==> src/rtl/id_ex_stage.sv <==
// id_ex_stage: ID/EX pipeline register for the 5-stage RISC-V core.
// Captures decoded operands and control for EX. On a load-use hazard it
// inserts one bubble and freezes PC and IF/ID. On a taken branch resolved
// in EX it squashes the ID instruction. Results being written back in the
// same cycle are bypassed into the captured operands.
// Optional feature macro: HAZARD_STATS_EN (adds saturating stall/flush counters).
module id_ex_stage #(
    parameter int XLEN   = 32,
    parameter int CTRL_W = 8
) (
    input  logic              clk,
    input  logic              rst,
    input  logic              id_valid,
    input  logic [XLEN-1:0]   id_pc,
    input  logic [XLEN-1:0]   id_rs1_data,
    input  logic [XLEN-1:0]   id_rs2_data,
    input  logic [XLEN-1:0]   id_imm,
    input  logic [4:0]        id_rs1,
    input  logic [4:0]        id_rs2,
    input  logic [4:0]        id_rd,
    input  logic [CTRL_W-1:0] id_ctrl,
    input  logic              ex_flush,
    input  logic              wb_regwrite,
    input  logic [4:0]        wb_rd,
    input  logic [XLEN-1:0]   wb_data,
    output logic              idexe_valid,
    output logic [XLEN-1:0]   idexe_pc,
    output logic [XLEN-1:0]   idexe_rs1_data,
    output logic [XLEN-1:0]   idexe_rs2_data,
    output logic [XLEN-1:0]   idexe_imm,
    output logic [4:0]        idexe_rs1,
    output logic [4:0]        idexe_rs2,
    output logic [4:0]        idexe_rd,
    output logic [CTRL_W-1:0] idexe_ctrl,
    output logic              stall_if_id
`ifdef HAZARD_STATS_EN
    ,
    output logic [31:0]       stall_cnt,
    output logic [31:0]       flush_cnt
`endif
);

    // Bit position of MemRead inside the control bundle.
    localparam int CTRL_MEMREAD = 1;

    logic              hazard_s;
    logic              bubble_s;
    logic              nxt_valid_s;
    logic [XLEN-1:0]   nxt_pc_s;
    logic [XLEN-1:0]   nxt_rs1_data_s;
    logic [XLEN-1:0]   nxt_rs2_data_s;
    logic [XLEN-1:0]   nxt_imm_s;
    logic [4:0]        nxt_rs1_s;
    logic [4:0]        nxt_rs2_s;
    logic [4:0]        nxt_rd_s;
    logic [CTRL_W-1:0] nxt_ctrl_s;

    // Load-use detection: a load in EX whose rd (non-x0) is read by ID.
    always_comb begin
        hazard_s    = 1'b0;
        stall_if_id = 1'b0;
        if (idexe_valid && idexe_ctrl[CTRL_MEMREAD] && (idexe_rd != 5'd0) && id_valid &&
            ((idexe_rd == id_rs1) || (idexe_rd == id_rs2))) begin
            hazard_s = 1'b1;
        end else begin
            hazard_s = 1'b0;
        end
        // A flush squashes ID anyway, so there is nothing to hold; reset also drops the stall.
        if (rst || ex_flush) begin
            stall_if_id = 1'b0;
        end else begin
            stall_if_id = hazard_s;
        end
    end

    // Next-state selection: bubble on flush or hazard, else capture ID with WB bypass.
    always_comb begin
        bubble_s       = ex_flush | hazard_s;
        nxt_valid_s    = 1'b0;
        nxt_pc_s       = {XLEN{1'b0}};
        nxt_rs1_data_s = {XLEN{1'b0}};
        nxt_rs2_data_s = {XLEN{1'b0}};
        nxt_imm_s      = {XLEN{1'b0}};
        nxt_rs1_s      = 5'd0;
        nxt_rs2_s      = 5'd0;
        nxt_rd_s       = 5'd0;
        nxt_ctrl_s     = {CTRL_W{1'b0}};
        if (bubble_s) begin
            nxt_valid_s = 1'b0;
        end else begin
            nxt_valid_s = id_valid;
            nxt_pc_s    = id_pc;
            nxt_imm_s   = id_imm;
            nxt_rs1_s   = id_rs1;
            nxt_rs2_s   = id_rs2;
            nxt_rd_s    = id_rd;
            // An invalid slot must never carry side-effecting control into EX.
            if (id_valid) begin
                nxt_ctrl_s = id_ctrl;
            end else begin
                nxt_ctrl_s = {CTRL_W{1'b0}};
            end
            // The register file is read before WB writes it, so patch in the WB value.
            if (wb_regwrite && (wb_rd != 5'd0) && (wb_rd == id_rs1)) begin
                nxt_rs1_data_s = wb_data;
            end else begin
                nxt_rs1_data_s = id_rs1_data;
            end
            if (wb_regwrite && (wb_rd != 5'd0) && (wb_rd == id_rs2)) begin
                nxt_rs2_data_s = wb_data;
            end else begin
                nxt_rs2_data_s = id_rs2_data;
            end
        end
    end

    // ID/EX pipeline register.
    always_ff @(posedge clk) begin
        if (rst) begin
            idexe_valid    <= 1'b0;
            idexe_pc       <= {XLEN{1'b0}};
            idexe_rs1_data <= {XLEN{1'b0}};
            idexe_rs2_data <= {XLEN{1'b0}};
            idexe_imm      <= {XLEN{1'b0}};
            idexe_rs1      <= 5'd0;
            idexe_rs2      <= 5'd0;
            idexe_rd       <= 5'd0;
            idexe_ctrl     <= {CTRL_W{1'b0}};
        end else begin
            idexe_valid    <= nxt_valid_s;
            idexe_pc       <= nxt_pc_s;
            idexe_rs1_data <= nxt_rs1_data_s;
            idexe_rs2_data <= nxt_rs2_data_s;
            idexe_imm      <= nxt_imm_s;
            idexe_rs1      <= nxt_rs1_s;
            idexe_rs2      <= nxt_rs2_s;
            idexe_rd       <= nxt_rd_s;
            idexe_ctrl     <= nxt_ctrl_s;
        end
    end

`ifdef HAZARD_STATS_EN
    // Saturating event counters for stalls and squashed real instructions.
    always_ff @(posedge clk) begin
        if (rst) begin
            stall_cnt <= 32'd0;
            flush_cnt <= 32'd0;
        end else begin
            if (stall_if_id && (stall_cnt != 32'hFFFF_FFFF)) begin
                stall_cnt <= stall_cnt + 32'd1;
            end
            if (ex_flush && id_valid && (flush_cnt != 32'hFFFF_FFFF)) begin
                flush_cnt <= flush_cnt + 32'd1;
            end
        end
    end
`endif

endmodule

==> config.mk <==
export PLATFORM = ihp-sg13g2
export DESIGN_NAME = id_ex_stage
export DESIGN_NICKNAME = d
export VERILOG_FILES = /design/src/rtl/id_ex_stage.sv
export SDC_FILE = /design/constraint.sdc
export NUM_CORES = 1
export LEC_CHECK = 0
export BUFFER_PORTS_ARGS = -buffer_cell sg13g2_buf_4
export CORE_MARGIN = 20
export CORE_UTILIZATION = 48
export CTS_BUF_LIST = sg13g2_buf_8
export DETAILED_ROUTE_END_ITERATION = 16
export PLACE_DENSITY_LB_ADDON = 0.05
export SLEW_MARGIN = 5
export SYNTH_ARGS = -nofsm -noshare
export SYNTH_HDL_FRONTEND = slang
export SYNTH_SLANG_ARGS = --single-unit
==> constraint.sdc <==
create_clock -name clk -period 1.26 [get_ports clk]
set_input_delay 0.189 -clock clk [delete_from_list [all_inputs] [get_ports clk]]
set_output_delay 0.189 -clock clk [all_outputs]
set_load 0.01 [all_outputs]
Word-level counts from Yosys, hierarchy flattened
Index checks and enable logic that the tools add are counted.

word-level totals
  register bits = 152
  input bits = 193
  output and inout bits = 153

operators by class
  equality and inequality tests = 4
  multiplexer cells = 4
  bitwise gates (word level) = 2
  reductions and logical operators = 13

operator list
  cell                 number
  $mux W32             2
  $eq A5 B5 Y1         4
  $reduce_bool A5 Y1   2
  $logic_and A1 B1 Y1  7
  $reduce_or A3 Y1     1
  $logic_or A1 B1 Y1   2
  $mux W1              2
  $reduce_or A2 Y1     1
  $not A1 Y1           1
  $or A1 B1 Y1         1

Depth between registers and ports, before layout
Gate-level depths: netlist (run 1).

  depth after elaboration = 7
  mapped depth = 8
  mapped depth without buffers = 5

Worst setup path before layout (run 1)
OpenSTA, ideal clock, no wires.

  kind = input port to flip-flop
  from = in wb_rd[4]
  to = reg idexe_rs2_data[10]
  setup time = 121 ps
  arrival = 1009 ps
  path slack = 130 ps
  cell stages on the path = 7
  buffers on the path = 2
  cell sequence = or4_1 o21ai_1 or4_1 buf_8 buf_16 mux2_1 nor2b_2

on the way
  longest elaborated chain between the ends = 4
  elaborated cells between the ends (all ways) = 5
  classes of those cells = eq/ne (1); mux (1); reduce/logical (3)

ends and longest elaborated chain
  item                     line  RTL
  start: declaration       24    input logic [4:0] wb_rd,
  $reduce_bool A5 Y1       109   if (wb_regwrite && (wb_rd != 5'd0) && (wb_rd == id_rs2)) begin
  $logic_and A1 B1 Y1      109
  $logic_and A1 B1 Y1 (*)  109
  $mux W32 (*)             109
  end signal: assignment   123   idexe_rs2_data <= {XLEN{1'b0}};
  end signal: assignment   133   idexe_rs2_data <= nxt_rs2_data_s;
  end: declaration         29    output logic [XLEN-1:0] idexe_rs2_data,

Mark *: on every way between the ends. The rest lies on a longest branch, timed or not.
A chain may end at the register's enable or synchronous reset.

Worst setup path in the final report (run 1)
  from = reg idexe_rd[4]
  to = out stall_if_id

on the way
  longest elaborated chain between the ends = 6
  elaborated cells between the ends (all ways) = 9
  classes of those cells = eq/ne (2); mux (2); reduce/logical (5)

ends and longest elaborated chain
  item                              line  RTL
  start: declaration                33    output logic [4:0] idexe_rd,
  start signal: assignment          137   idexe_rd <= nxt_rd_s;
  $reduce_bool A5 Y1                62    if (idexe_valid && idexe_ctrl[CTRL_MEMREAD] && (idexe_rd != 5'd0) && id_valid &&
  $logic_and A1 B1 Y1 (2 in a row)  62
  $logic_and A1 B1 Y1 (*)           62
  $mux W1 (*)                       62
  $mux W1 (*)                       69    if (rst || ex_flush) begin
  end: declaration                  35    output logic stall_if_id

Marks and branches as above.

==> reports/qor.txt, run 1 <==
Status: finished, violations left
Failing checks: fanout limit, setup timing
Max stage delay on crit path: 0.20 ns
GRT busiest layer: Metal2
XOR/XNOR share of the synthesized area: 0.02536
Clock share of power: 0.353
Worst-Margin Slew: 0.1896 ns
Mean Syn Cell Area: 20.66 um2
Critical Path Slowest Stage Cell: dfrbpq_2
Grt ovf: 0
Area occupied by multi-input gates: 0.003358 mm2
Crit path max fanout: 4
First-pass DRT Iterations: 4
CP endpoint kind: output port
Final ANT Viol Nets: 0
RD Place Congestion: 0.6299
Final worst-path setup slack: -0.1566 ns
Max-fanout violation count: 1
Synth top cells by count: 152 x dfrbpq_1, 88 x inv_1, 83 x nor2_1
Crit start category: flip-flop
CTS tree: built
Syn-to-layout area delta: 77.13%
Register share of total power: 0.547
# DRC: 0
Initial Util: 0.4914
Clock buffer depth: 3
Share of layout cells above drive strength 1: 0.5074
Final core occ: 0.8703
Relative slew slack: 0.9244
Cell Area, Synth: 0.01145 mm2
Avg Vias per Cell: 4.601
Max Fclk: 0.7059 GHz
Pint: 10.39 mW
Clk sinks: 152
Setup TNS: -5.660 ns
DRT Metal2 WL: 19610 um
Die Span Y: 194.4 um
Fillers: 685
Period utilization: 1.124
Metal4 WL: 794 um
Area share of the largest cell type after synthesis: 0.6505
Final Cell Area: 0.02028 mm2
Via count: 5277
Cells after synthesis: 554
H-tree Lvls: 5
Register area: 0.007455 mm2
Die Wd: 194.4 um
Clock Latency Late Sink: 0.30 ns
Metal3 WL: 14050 um
Compound-Gate Fraction of Synth Area: 0.02789
Switch Pwr: 2.042 mW
Count of cell types in the netlist: 24
Port bufs: 345
Synth warn: 1
Initial antenna violation count: 0
Post-DP Area: 0.01785 mm2
CTS Hold Bufs: 0
WP data required: 1.07 ns
Tot GR Track Use: 0.1078
I/O Pins: 346
Starting DRT DRC Count: 254
Simple logic cell fraction of the synthesized area: 0.1498
Arrival @ worst endpoint: 1.23 ns
Tmin final: 1.417 ns
Vias in the first global route: 5254
Cell taking the most area after synthesis: dfrbpq_1
RSZ-0062 raised after global routing: yes
LEAKAGE: 434.7 nW
Critical path class: flip-flop to output port
Clock Root Buffer: buf_8
Final net count: 1334
Taps Inserted: 0
Largest cells by area after synthesis: dfrbpq_1 65%, nor2_1 5.3%, mux2_1 4.8%
Total CTS buffers: 49
Max-Cap Viols: 0
Core Area: 0.02330 mm2
Die Footprint: 0.03780 mm2
Most common cell in the netlist: dfrbpq_1
Pin count of the biggest net entering global routing: 17
Crit-path cells: xor2_1, nor3_2, a22oi_1, buf_1, nor4_2, buf_4
FP Rows: 40
Clk_skew: 0.005641 ns
Register area share after synthesis: 0.6505
Metal4 usage: 0.002916
First-pass GRT wire length: 43550 um
#FFs+latches synth: 152
Antenna cells: 0
Slew Limit Fails: 0
R2R Setup Slk: -0.06 ns
Clock-pin transition on the worst setup and hold timing paths: 0.03 ns
Power Density: 613.1 mW/mm2
Gate power share: 0.101
VDD IR max: 9.301 mV
Metal3 global-route usage: 0.1670
Switching share of power: 0.1643
Drt wl/cell: 30.05 um
Mux share of post-synthesis cell area: 0.05104
Final setup vio count: 143
Post-DP HPWL: 25300 um
Endpoints failing hold: 0
Metal2 Resource Use GR: 0.2739
Top_reg_cell synth: dfrbpq_1
Largest family of logic cells by synthesized area: simple AND/OR/NAND/NOR gates
Routed WL: 34470 um
HP Class: input port to flip-flop
[final timing paths]
path	start	to	cells after the start
max	idexe_rd[4]	stall_if_id	6
min	id_ctrl[7]	idexe_ctrl[7]	3
max reg2reg	idexe_rd[4]	idexe_imm[19]	9
min reg2reg	idexe_ctrl[1]	idexe_valid	5
[sequential cells by signal, indices dropped and copies added, names as in the netlist]
signal	flops
idexe_rs1	5
idexe_imm	32
idexe_pc	32
idexe_rd	5
idexe_ctrl	8
idexe_rs1_data	32
idexe_valid	1
idexe_rs2	5
idexe_rs2_data	32
[kinds of logic after synthesis]
| logic type | after synthesis |
|---|---|
| compound gates | 35 |
| xor+xnor | 20 |
| buf+inv | 116 |
| flops | 152 |
| mux | 32 |
| other cells | 1 |
| simple gates | 198 |
[through the flow]
step | worst slack (ns) | hold WS (ns) | power, mW | std cells
floorplan | 0.1297 | 0.2727 | 7.199 | 705
global placement | -0.03441 | 0.3358 | 7.860 | 1081
detailed placement | -0.05199 | 0.3362 | 7.877 | 1081
CTS | -0.1197 | 0.003454 | 12.23 | 1139
global route | -0.2515 | 0.003113 | 12.77 | 1147
finish | -0.1566 | 0.03106 | 12.43 | 1147
[placed cells by master (no fill, tap or decap), types with 7 or more instances in the layout]
cell type / n
xor2_1: 14
nor2_2: 69
buf_8: 66
tiehi: 152
nand2_1: 32
nor2_1: 14
buf_16: 23
mux2_1: 30
inv_1: 96
nor2b_2: 31
a21oi_2: 28
buf_4: 347
buf_1: 20
dfrbpq_1: 147
nand2b_1: 33
nor3_1: 7
[power groups by stage]
| stage | registers, mW | clock network (mW) | logic [mW] |
|---|---|---|---|
| floorplan | 6.87 | 0 | 0.329 |
| global placement | 6.83 | 0 | 1.03 |
| finish | 6.79 | 4.38 | 1.25 |
| CTS | 6.79 | 4.39 | 1.05 |
| detailed placement | 6.84 | 0 | 1.04 |
| global route | 6.80 | 4.64 | 1.33 |
[layout make-up]
class                   count  share of cell area
flip-flops and latches    152              0.3677
tie cells                 152             0.05441
multi-input cells         285              0.1656
clock buffers              49             0.05700
repair buffers            413              0.3295
inverters                  88             0.02362
clock inverters             8            0.002148
[per-layer routing]
layer,share of wire,vias up
Metal5,0.00044,-
Metal1,-,2842
Metal2,0.57,2333
Metal3,0.41,94
Metal4,0.023,8
[what timing repair did]
action                                  4_1_cts  5_1_grt
pin swaps                                     1        2
cloned                                        0        0
setup buffers                                 1        8
gates resized for setup                       8      147
endpoints found under the setup margin        2      139
[worst max-delay path, delay by kind of cell, from the launching register on]
family | cells | cell delay (ns)
buffers and inverters | 2 | 0.24
and+or+nand+nor | 2 | 0.24
DFF | 1 | 0.20
AOI/OAI and AO/OA | 1 | 0.12
xor gates and xnor gates | 1 | 0.11
No activity file was read; power rests on OpenSTA's default activity.
==> run 2: changes to the inputs <==
BUFFER_PORTS_ARGS = unset   (was -buffer_cell sg13g2_buf_4)
CORE_UTILIZATION = 62   (was 48)
DONT_BUFFER_PORTS = 1   (was unset)
==> run 2 against run 1 <==
Against the previous run: synthesized cell count unchanged; area after synthesis unchanged; the run now fails in global routing.
==> reports/qor.txt, run 2 <==
Status: aborted with a tool error
Stopping stage: global routing
Err: [ERROR DPL-0033] detailed placement checks failed during check placement.
Post-DP HPWL: 21020 um (-17%)
Register area share after synthesis: 0.6505 (unchanged)
RD Place Congestion: 0.6291 (-0.13%)
Initial antenna violation count: 0
FP Rows: 35 (-13%)
Clock buffer depth: 3 (unchanged)
Worst EP kind: primary output
Post-DP Area: 0.01271 mm2 (-29%)
Area share of the largest cell type after synthesis: 0.6505 (unchanged)
Total CTS buffers: 49 (unchanged)
DP Cell Count: 738 (-32%)
Clk sinks: 152 (unchanged)
Synth top cells by count: 152 x dfrbpq_1, 88 x inv_1, 83 x nor2_1
Cells after synthesis: 554 (unchanged)
Mean Syn Cell Area: 20.66 um2 (unchanged)
I/O Pins: 346 (unchanged)
Die Wd: 175.9 um (-9.5%)
Top_reg_cell synth: dfrbpq_1
Cell Area, Synth: 0.01145 mm2 (unchanged)
Initial Util: 0.6392 (+0.1479)
GR repair worst EP: stall_if_id
Clock Root Buffer: buf_8
Pin count of the biggest net entering global routing: 17
H-tree Lvls: 5 (unchanged)
Most common cell in the netlist: dfrbpq_1
Die Span Y: 175.9 um (-9.5%)
Port bufs: 0 (-100%)
Count of cell types in the netlist: 24 (unchanged)
Largest cells by area after synthesis: dfrbpq_1 65%, nor2_1 5.3%, mux2_1 4.8%
Cell taking the most area after synthesis: dfrbpq_1
Pre-CTS worst setup slack: -0.01647 ns (+0.03552 ns)
#FFs+latches synth: 152 (unchanged)
Synth warn: 1 (unchanged)
==> run 2: cell families after synthesis <==
group                  after synthesis  share of synthesized area
XOR/XNOR                            20                    0.02536
AO/OA/AOI/OAI                       35                    0.02789
AND/OR/NAND/NOR                    198                     0.1498
flip-flops                         152                     0.6505
multiplexers                        32                    0.05104
buffers and inverters              116                    0.09479
other                                1                  0.0006340
==> run 2: metrics by stage <==
stage	TNS, ns	hold WS (ns)
CTS	-0.06192	0.0003696
detailed placement	-0.1299	0.2758
global placement	0	0.2738
floorplan	0	0.2727
==> run 2: what timing repair did <==
| action | in CTS |
|---|---|
| setup endpoints to repair | 46 |
| pin swaps | 3 |
| hold buffers | 124 |
| resized for setup | 13 |
| endpoints found under the hold margin | 113 |
| setup buffers | 2 |
==> run 3: changes to the inputs <==
CORE_UTILIZATION = 40   (was 62)
CTS_BUF_LIST = unset   (was sg13g2_buf_8)
PLACE_DENSITY_LB_ADDON = 0.15   (was 0.05)
==> run 3 against run 2 <==
Against the previous run: the flow now finishes, with violations (fanout limit, setup timing).
==> reports/qor.txt, run 3 (synthesis results as in run 1) <==
RSZ-0062 raised after global routing: yes
RD Place Congestion: 0.6377 (+1.4%)
Final net count: 1150
Taps Inserted: 0
# DRC: 0
Total CTS buffers: 49 (unchanged)
Core Area: 0.02810 mm2
Clock buffer depth: 3 (unchanged)
Clock share of power: 0.413
Switching share of power: 0.1550
Hold Path Sink: idexe_rs2_data[13]
Switch Pwr: 2.025 mW
Final core occ: 0.6165
Routed WL: 30970 um
Port bufs: 0 (unchanged)
Register share of total power: 0.526
Max Fclk: 0.7275 GHz
Initial Util: 0.4073 (-0.2319)
Buffer and inverter count on the worst path: 1
RR Endpoint: idexe_pc[17]
Fillers: 1277
Clock Root Buffer: buf_8
Die Wd: 209.2 um (+19%)
Post-DP HPWL: 22580 um (+7.4%)
Slew Limit Fails: 0
Critical Path Slowest Stage Cell: nor4_2
Most common cell after layout, fill and taps aside: dlygate4sd3_1
Arrival @ worst endpoint: 1.19 ns
Pint: 11.04 mW
Failing checks: fanout limit, setup timing
Crit-path cells: xor2_1, nor3_2, a22oi_1, buf_1, nor4_2
Metal4 WL: 819 um
Antenna cells: 0
Grt ovf: 0
Syn-to-layout area delta: 51.36%
LEAKAGE: 850.6 nW
Die Span Y: 209.2 um (+19%)
Final worst-path setup slack: -0.1147 ns
First-pass GRT wire length: 44270 um
Gate power share: 0.061
CTS tree: built
Max stage delay on crit path: 0.23 ns
Max-Cap Viols: 0
Pin count of the biggest net entering global routing: 17
Share of layout cells above drive strength 1: 0.1506
Hold Path Depth: 2
Crit path max fanout: 3
Pre-CTS worst setup slack: -0.3364 ns (-0.3200 ns)
Max-fanout violation count: 1
Post-DP Area: 0.01286 mm2 (+1.1%)
WP data required: 1.07 ns
Non-filler cells, final: 963
Tmin final: 1.375 ns
Hold Worst Slack: 0.02805 ns
Period utilization: 1.091
Hold Startpoint: id_rs2_data[13]
FP Rows: 44 (+26%)
Relative slew slack: 0.8991
Initial antenna violation count: 0
R2R cell count: 11
Clock-pin transition on the worst setup and hold timing paths: 0.02 ns
Vias in the first global route: 4954
Final ANT Viol Nets: 0
Metal3 WL: 12740 um
Power Density: 754.0 mW/mm2
R2R Setup Slk: -0.06 ns
Final Cell Area: 0.01733 mm2
Setup TNS: -2.273 ns
Final setup vio count: 89
Clock Latency Late Sink: 0.37 ns
Most frequent cells in the layout: 154 x dlygate4sd3_1, 152 x tiehi, 147 x dfrbpq_1, 96 x inv_1, 80 x nor2_1
DRT Metal2 WL: 17410 um
Via count: 4721
Drt wl/cell: 32.16 um
Clk_skew: 0.006919 ns
Critical path class: flip-flop to output port
VDD IR max: 9.976 mV
Reg2Reg Launch Point: idexe_rd[4]
Die Footprint: 0.04375 mm2
HP Class: input port to flip-flop
Clk sinks: 152 (unchanged)
Tot GR Track Use: 0.09381
H-tree Lvls: 5 (unchanged)
Post-layout power: 13.06 mW
I/O Pins: 346 (unchanged)
Starting DRT DRC Count: 239
Worst path top cell family by delay: simple AND/OR/NAND/NOR gates
Avg Vias per Cell: 4.902
Status: finished, violations left
First-pass DRT Iterations: 5
Endpoints failing hold: 0
CP endpoint kind: output port
DP Cell Count: 744 (+0.81%)
Worst-Margin Slew: 0.2530 ns
Crit start category: flip-flop
-- run 3: routing by layer --
layer	vias to the layer above	share of wire	track usage
Metal1	2470	-	-
Metal5	-	0	0
Metal3	105	0.41	0.1376
Metal4	0	0.026	0.001511
Metal2	2146	0.56	0.2491
-- run 3: cell type report --
class	instances	area, um2	area share
sequential	152	7455	0.4303
timing repair buffer	229	3752	0.2166
multi-input combinational	285	2988	0.1725
clock buffer	49	1504	0.08682
tie	152	1103	0.06367
inverter	88	479.0	0.02765
clock inverter	8	43.55	0.002513
-- run 3: timing repair --
action,4_1_cts,5_1_grt
setup buffers,8,3
endpoints found under the hold margin,121,0
hold buffers,154,0
setup endpoints to repair,11,152
pin swaps,5,4
resized for setup,27,21
-- run 3: power by group through the flow --
| stage | combinational, mW | clock (mW) | sequential, mW |
|---|---|---|---|
| finish | 0.791 | 5.40 | 6.87 |
| global route | 0.851 | 5.73 | 6.88 |
| CTS | 0.745 | 5.47 | 6.87 |
| detailed placement | 0.403 | 0 | 6.92 |
| global placement | 0.391 | 0 | 6.92 |
| floorplan | 0.329 | 0 | 6.87 |
-- run 3: worst max path at each step --
| stage | start | cells past startpoint | endpoint |
|---|---|---|---|
| 3_5_place_dp | wb_rd[3] | 9 | idexe_rs1_data[9] |
| 5_1_grt | idexe_rd[3] | 5 | stall_if_id |
| 2_1_floorplan | wb_rd[4] | 7 | idexe_rs2_data[10] |
| 4_1_cts | idexe_rd[3] | 5 | stall_if_id |
| 6_report | idexe_rd[3] | 5 | stall_if_id |
| 3_3_place_gp | wb_rd[3] | 8 | idexe_rs1_data[5] |
==> run 4: changes to the inputs <==
CORE_UTILIZATION = 52   (was 40)
clock period = 1.4 ns   (was 1.26 ns; I/O delays follow)
==> run 4 against run 3 <==
Against the previous run: the run ends with fanout limit unresolved; hold slack better by 0.030 ns; register-to-register slack better by 0.13 ns; largest power group unchanged; final area is 3.4% lower.
==> reports/qor.txt, run 4 (synthesis results as in run 1) <==
Status: finished, violations left
Failing checks: fanout limit
RSZ-0062 raised after global routing: yes
Final core occ: 0.7884 (+0.1719)
Hold Startpoint: id_rs2_data[5]
Share of layout cells above drive strength 1: 0.1275 (-0.02305)
Worst-Margin Slew: 0.3580 ns (+0.1050 ns)
LEAKAGE: 460.9 nW (-46%)
Die Wd: 188.4 um (-9.9%)
Syn-to-layout area delta: 46.27%
Initial antenna violation count: 0 (unchanged)
Max Fclk: 0.7304 GHz
Pint: 9.890 mW (-10%)
VDD IR max: 10.09 mV (+1.2%)
H-tree Lvls: 5 (unchanged)
Hold Path Sink: idexe_rs2_data[5]
Pin count of the biggest net entering global routing: 17 (unchanged)
Grt ovf: 0 (unchanged)
Clock Root Buffer: buf_8
Area occupied by multi-input gates: 0.002934 mm2 (-1.8%)
DRT Metal2 WL: 18790 um (+7.9%)
Metal4 WL: 1806 um (+120%)
Max-fanout violation count: 1 (unchanged)
First-pass GRT wire length: 47340 um (+6.9%)
Endpoints failing hold: 0 (unchanged)
Die Span Y: 188.4 um (-9.9%)
CP endpoint kind: output port
Post-layout power: 11.81 mW (-9.6%)
Core Area: 0.02124 mm2 (-24%)
Clock share of power: 0.419 (+0.006)
R2R cell count: 9 (-2)
Via count: 5060 (+7.2%)
Final Cell Area: 0.01674 mm2 (-3.4%)
Slew Limit Fails: 0 (unchanged)
Clock buffer depth: 3 (unchanged)
Final ANT Viol Nets: 0 (unchanged)
Register area: 0.007455 mm2 (unchanged)
CTS tree: built
Max-Cap Viols: 0 (unchanged)
RD Place Congestion: 0.6570 (+3.0%)
Starting DRT DRC Count: 412 (+72%)
Arrival @ worst endpoint: 1.16 ns (-0.03 ns)
Gate power share: 0.058 (-0.003)
Die Footprint: 0.03548 mm2 (-19%)
Avg Vias per Cell: 5.377 (+9.7%)
Clock-pin transition on the worst setup and hold timing paths: 0.03 ns (about the same)
Post-DP Area: 0.01267 mm2 (-1.4%)
Register share of total power: 0.524 (-0.002)
Tot GR Track Use: 0.1254 (+0.03154)
FP Rows: 38 (-14%)
Drt wl/cell: 36.14 um (+12%)
Switch Pwr: 1.919 mW (-5.3%)
Vias in the first global route: 5139 (+3.7%)
Clock Latency Late Sink: 0.37 ns (about the same)
I/O Pins: 346 (unchanged)
First-pass DRT Iterations: 4 (-1)
Clk_skew: 0.01019 ns (+0.003275 ns)
Post-DP HPWL: 22120 um (-2.0%)
Period utilization: 0.9779
Initial Util: 0.5390 (+0.1317)
R2R Setup Slk: 0.07 ns (+0.13 ns)
# DRC: 0 (unchanged)
WP data required: 1.19 ns (+0.12 ns)
Critical path class: flip-flop to output port
Hold Path Depth: 2 (unchanged)
Fillers: 702 (-45%)
Total CTS buffers: 49 (unchanged)
RR Endpoint: idexe_rs1_data[9]
Switching share of power: 0.1625 (+0.007460)
Tmin final: 1.369 ns
Final net count: 1128 (-1.9%)
Clk sinks: 152 (unchanged)
Crit start category: flip-flop
Crit path max fanout: 4 (+1)
Power Density: 705.3 mW/mm2 (-6.5%)
Relative slew slack: 0.8572 (-0.04187)
Final setup vio count: 0 (-100%)
Port bufs: 0 (unchanged)
Most frequent cells in the layout: 152 x dlygate4sd3_1, 152 x tiehi, 147 x dfrbpq_1, 96 x inv_1, 83 x nor2_1
Metal3 WL: 13400 um (+5.1%)
Taps Inserted: 0 (unchanged)
Routed WL: 34000 um (+9.8%)
Reg2Reg Launch Point: idexe_rd[4]
Antenna cells: 0 (unchanged)
HP Class: input port to flip-flop
run 4: cell count changes in the layout (fill, tap and decap cells not counted), moves of 4 or more:
cell / before / now
a21oi_1: 28 / 32
a21oi_2: 4 / 0
buf_1: 28 / 24
buf_16: 22 / 16
buf_8: 58 / 52
run 4: area by class of cell:
class                   instances  area share
clock buffers                  49     0.08984
clock inverters                 8    0.002601
inverters                      88     0.02861
multi-input cells             285      0.1752
flip-flops and latches        152      0.4453
tie cells                     152     0.06589
repair buffers                207      0.1926
run 4: power groups by stage:
stage               registers [mW]  logic, mW  clock network, mW
floorplan                     6.18      0.296                  0
global placement              6.23      0.347                  0
detailed placement            6.23      0.357                  0
CTS                           6.18      0.637               4.91
global route                  6.19      0.729               5.17
finish                        6.18      0.681               4.94
run 4: worst max-delay path by stage:
stage,from,to,slack (ns),cells after the start
detailed placement,wb_rd[4],idexe_rs1_data[31],-0.03,8
global route,idexe_rd[4],stall_if_id,-0.02,4
finish,idexe_rd[4],stall_if_id,0.03,4
global placement,wb_rd[4],idexe_rs1_data[23],-0.02,8
CTS,idexe_rd[4],stall_if_id,0.008,4
floorplan,wb_rd[4],idexe_rs2_data[10],0.25,7
run 4: what timing repair did:
item	in CTS	in global routing
pin swaps	2	5
resized for setup	6	2
endpoints found under the hold margin	120	0
endpoints found under the setup margin	1	53
setup buffers	0	1
hold buffers	152	0
run 4: per-layer routing:
metal | track usage | vias up | part of all wire
Metal4 | 0.009023 | 2 | 0.053
Metal1 | - | 2422 | -
Metal5 | 0 | - | 0.00012
Metal2 | 0.3395 | 2419 | 0.55
Metal3 | 0.1734 | 217 | 0.39
run 4: worst max-delay path, cell delays in order (launching register included):
cell      delay (ns)
dfrbpq_2        0.20
xor2_1          0.11
nor3_2          0.11
a22oi_1         0.13
nor4_2          0.25
run 4: through the flow:
stage	hold slack [ns]	setup TNS [ns]	setup WS (ns)	cells
after detailed placement	0.2961	-0.1753	-0.02674	731
after floorplan	0.2937	0	0.2487	705
after global routing	0.03021	-0.1079	-0.02261	941
after global placement	0.2944	-0.1415	-0.02330	731
after CTS	0.03196	0	0.008197	940
final	0.05844	0	0.03087	941
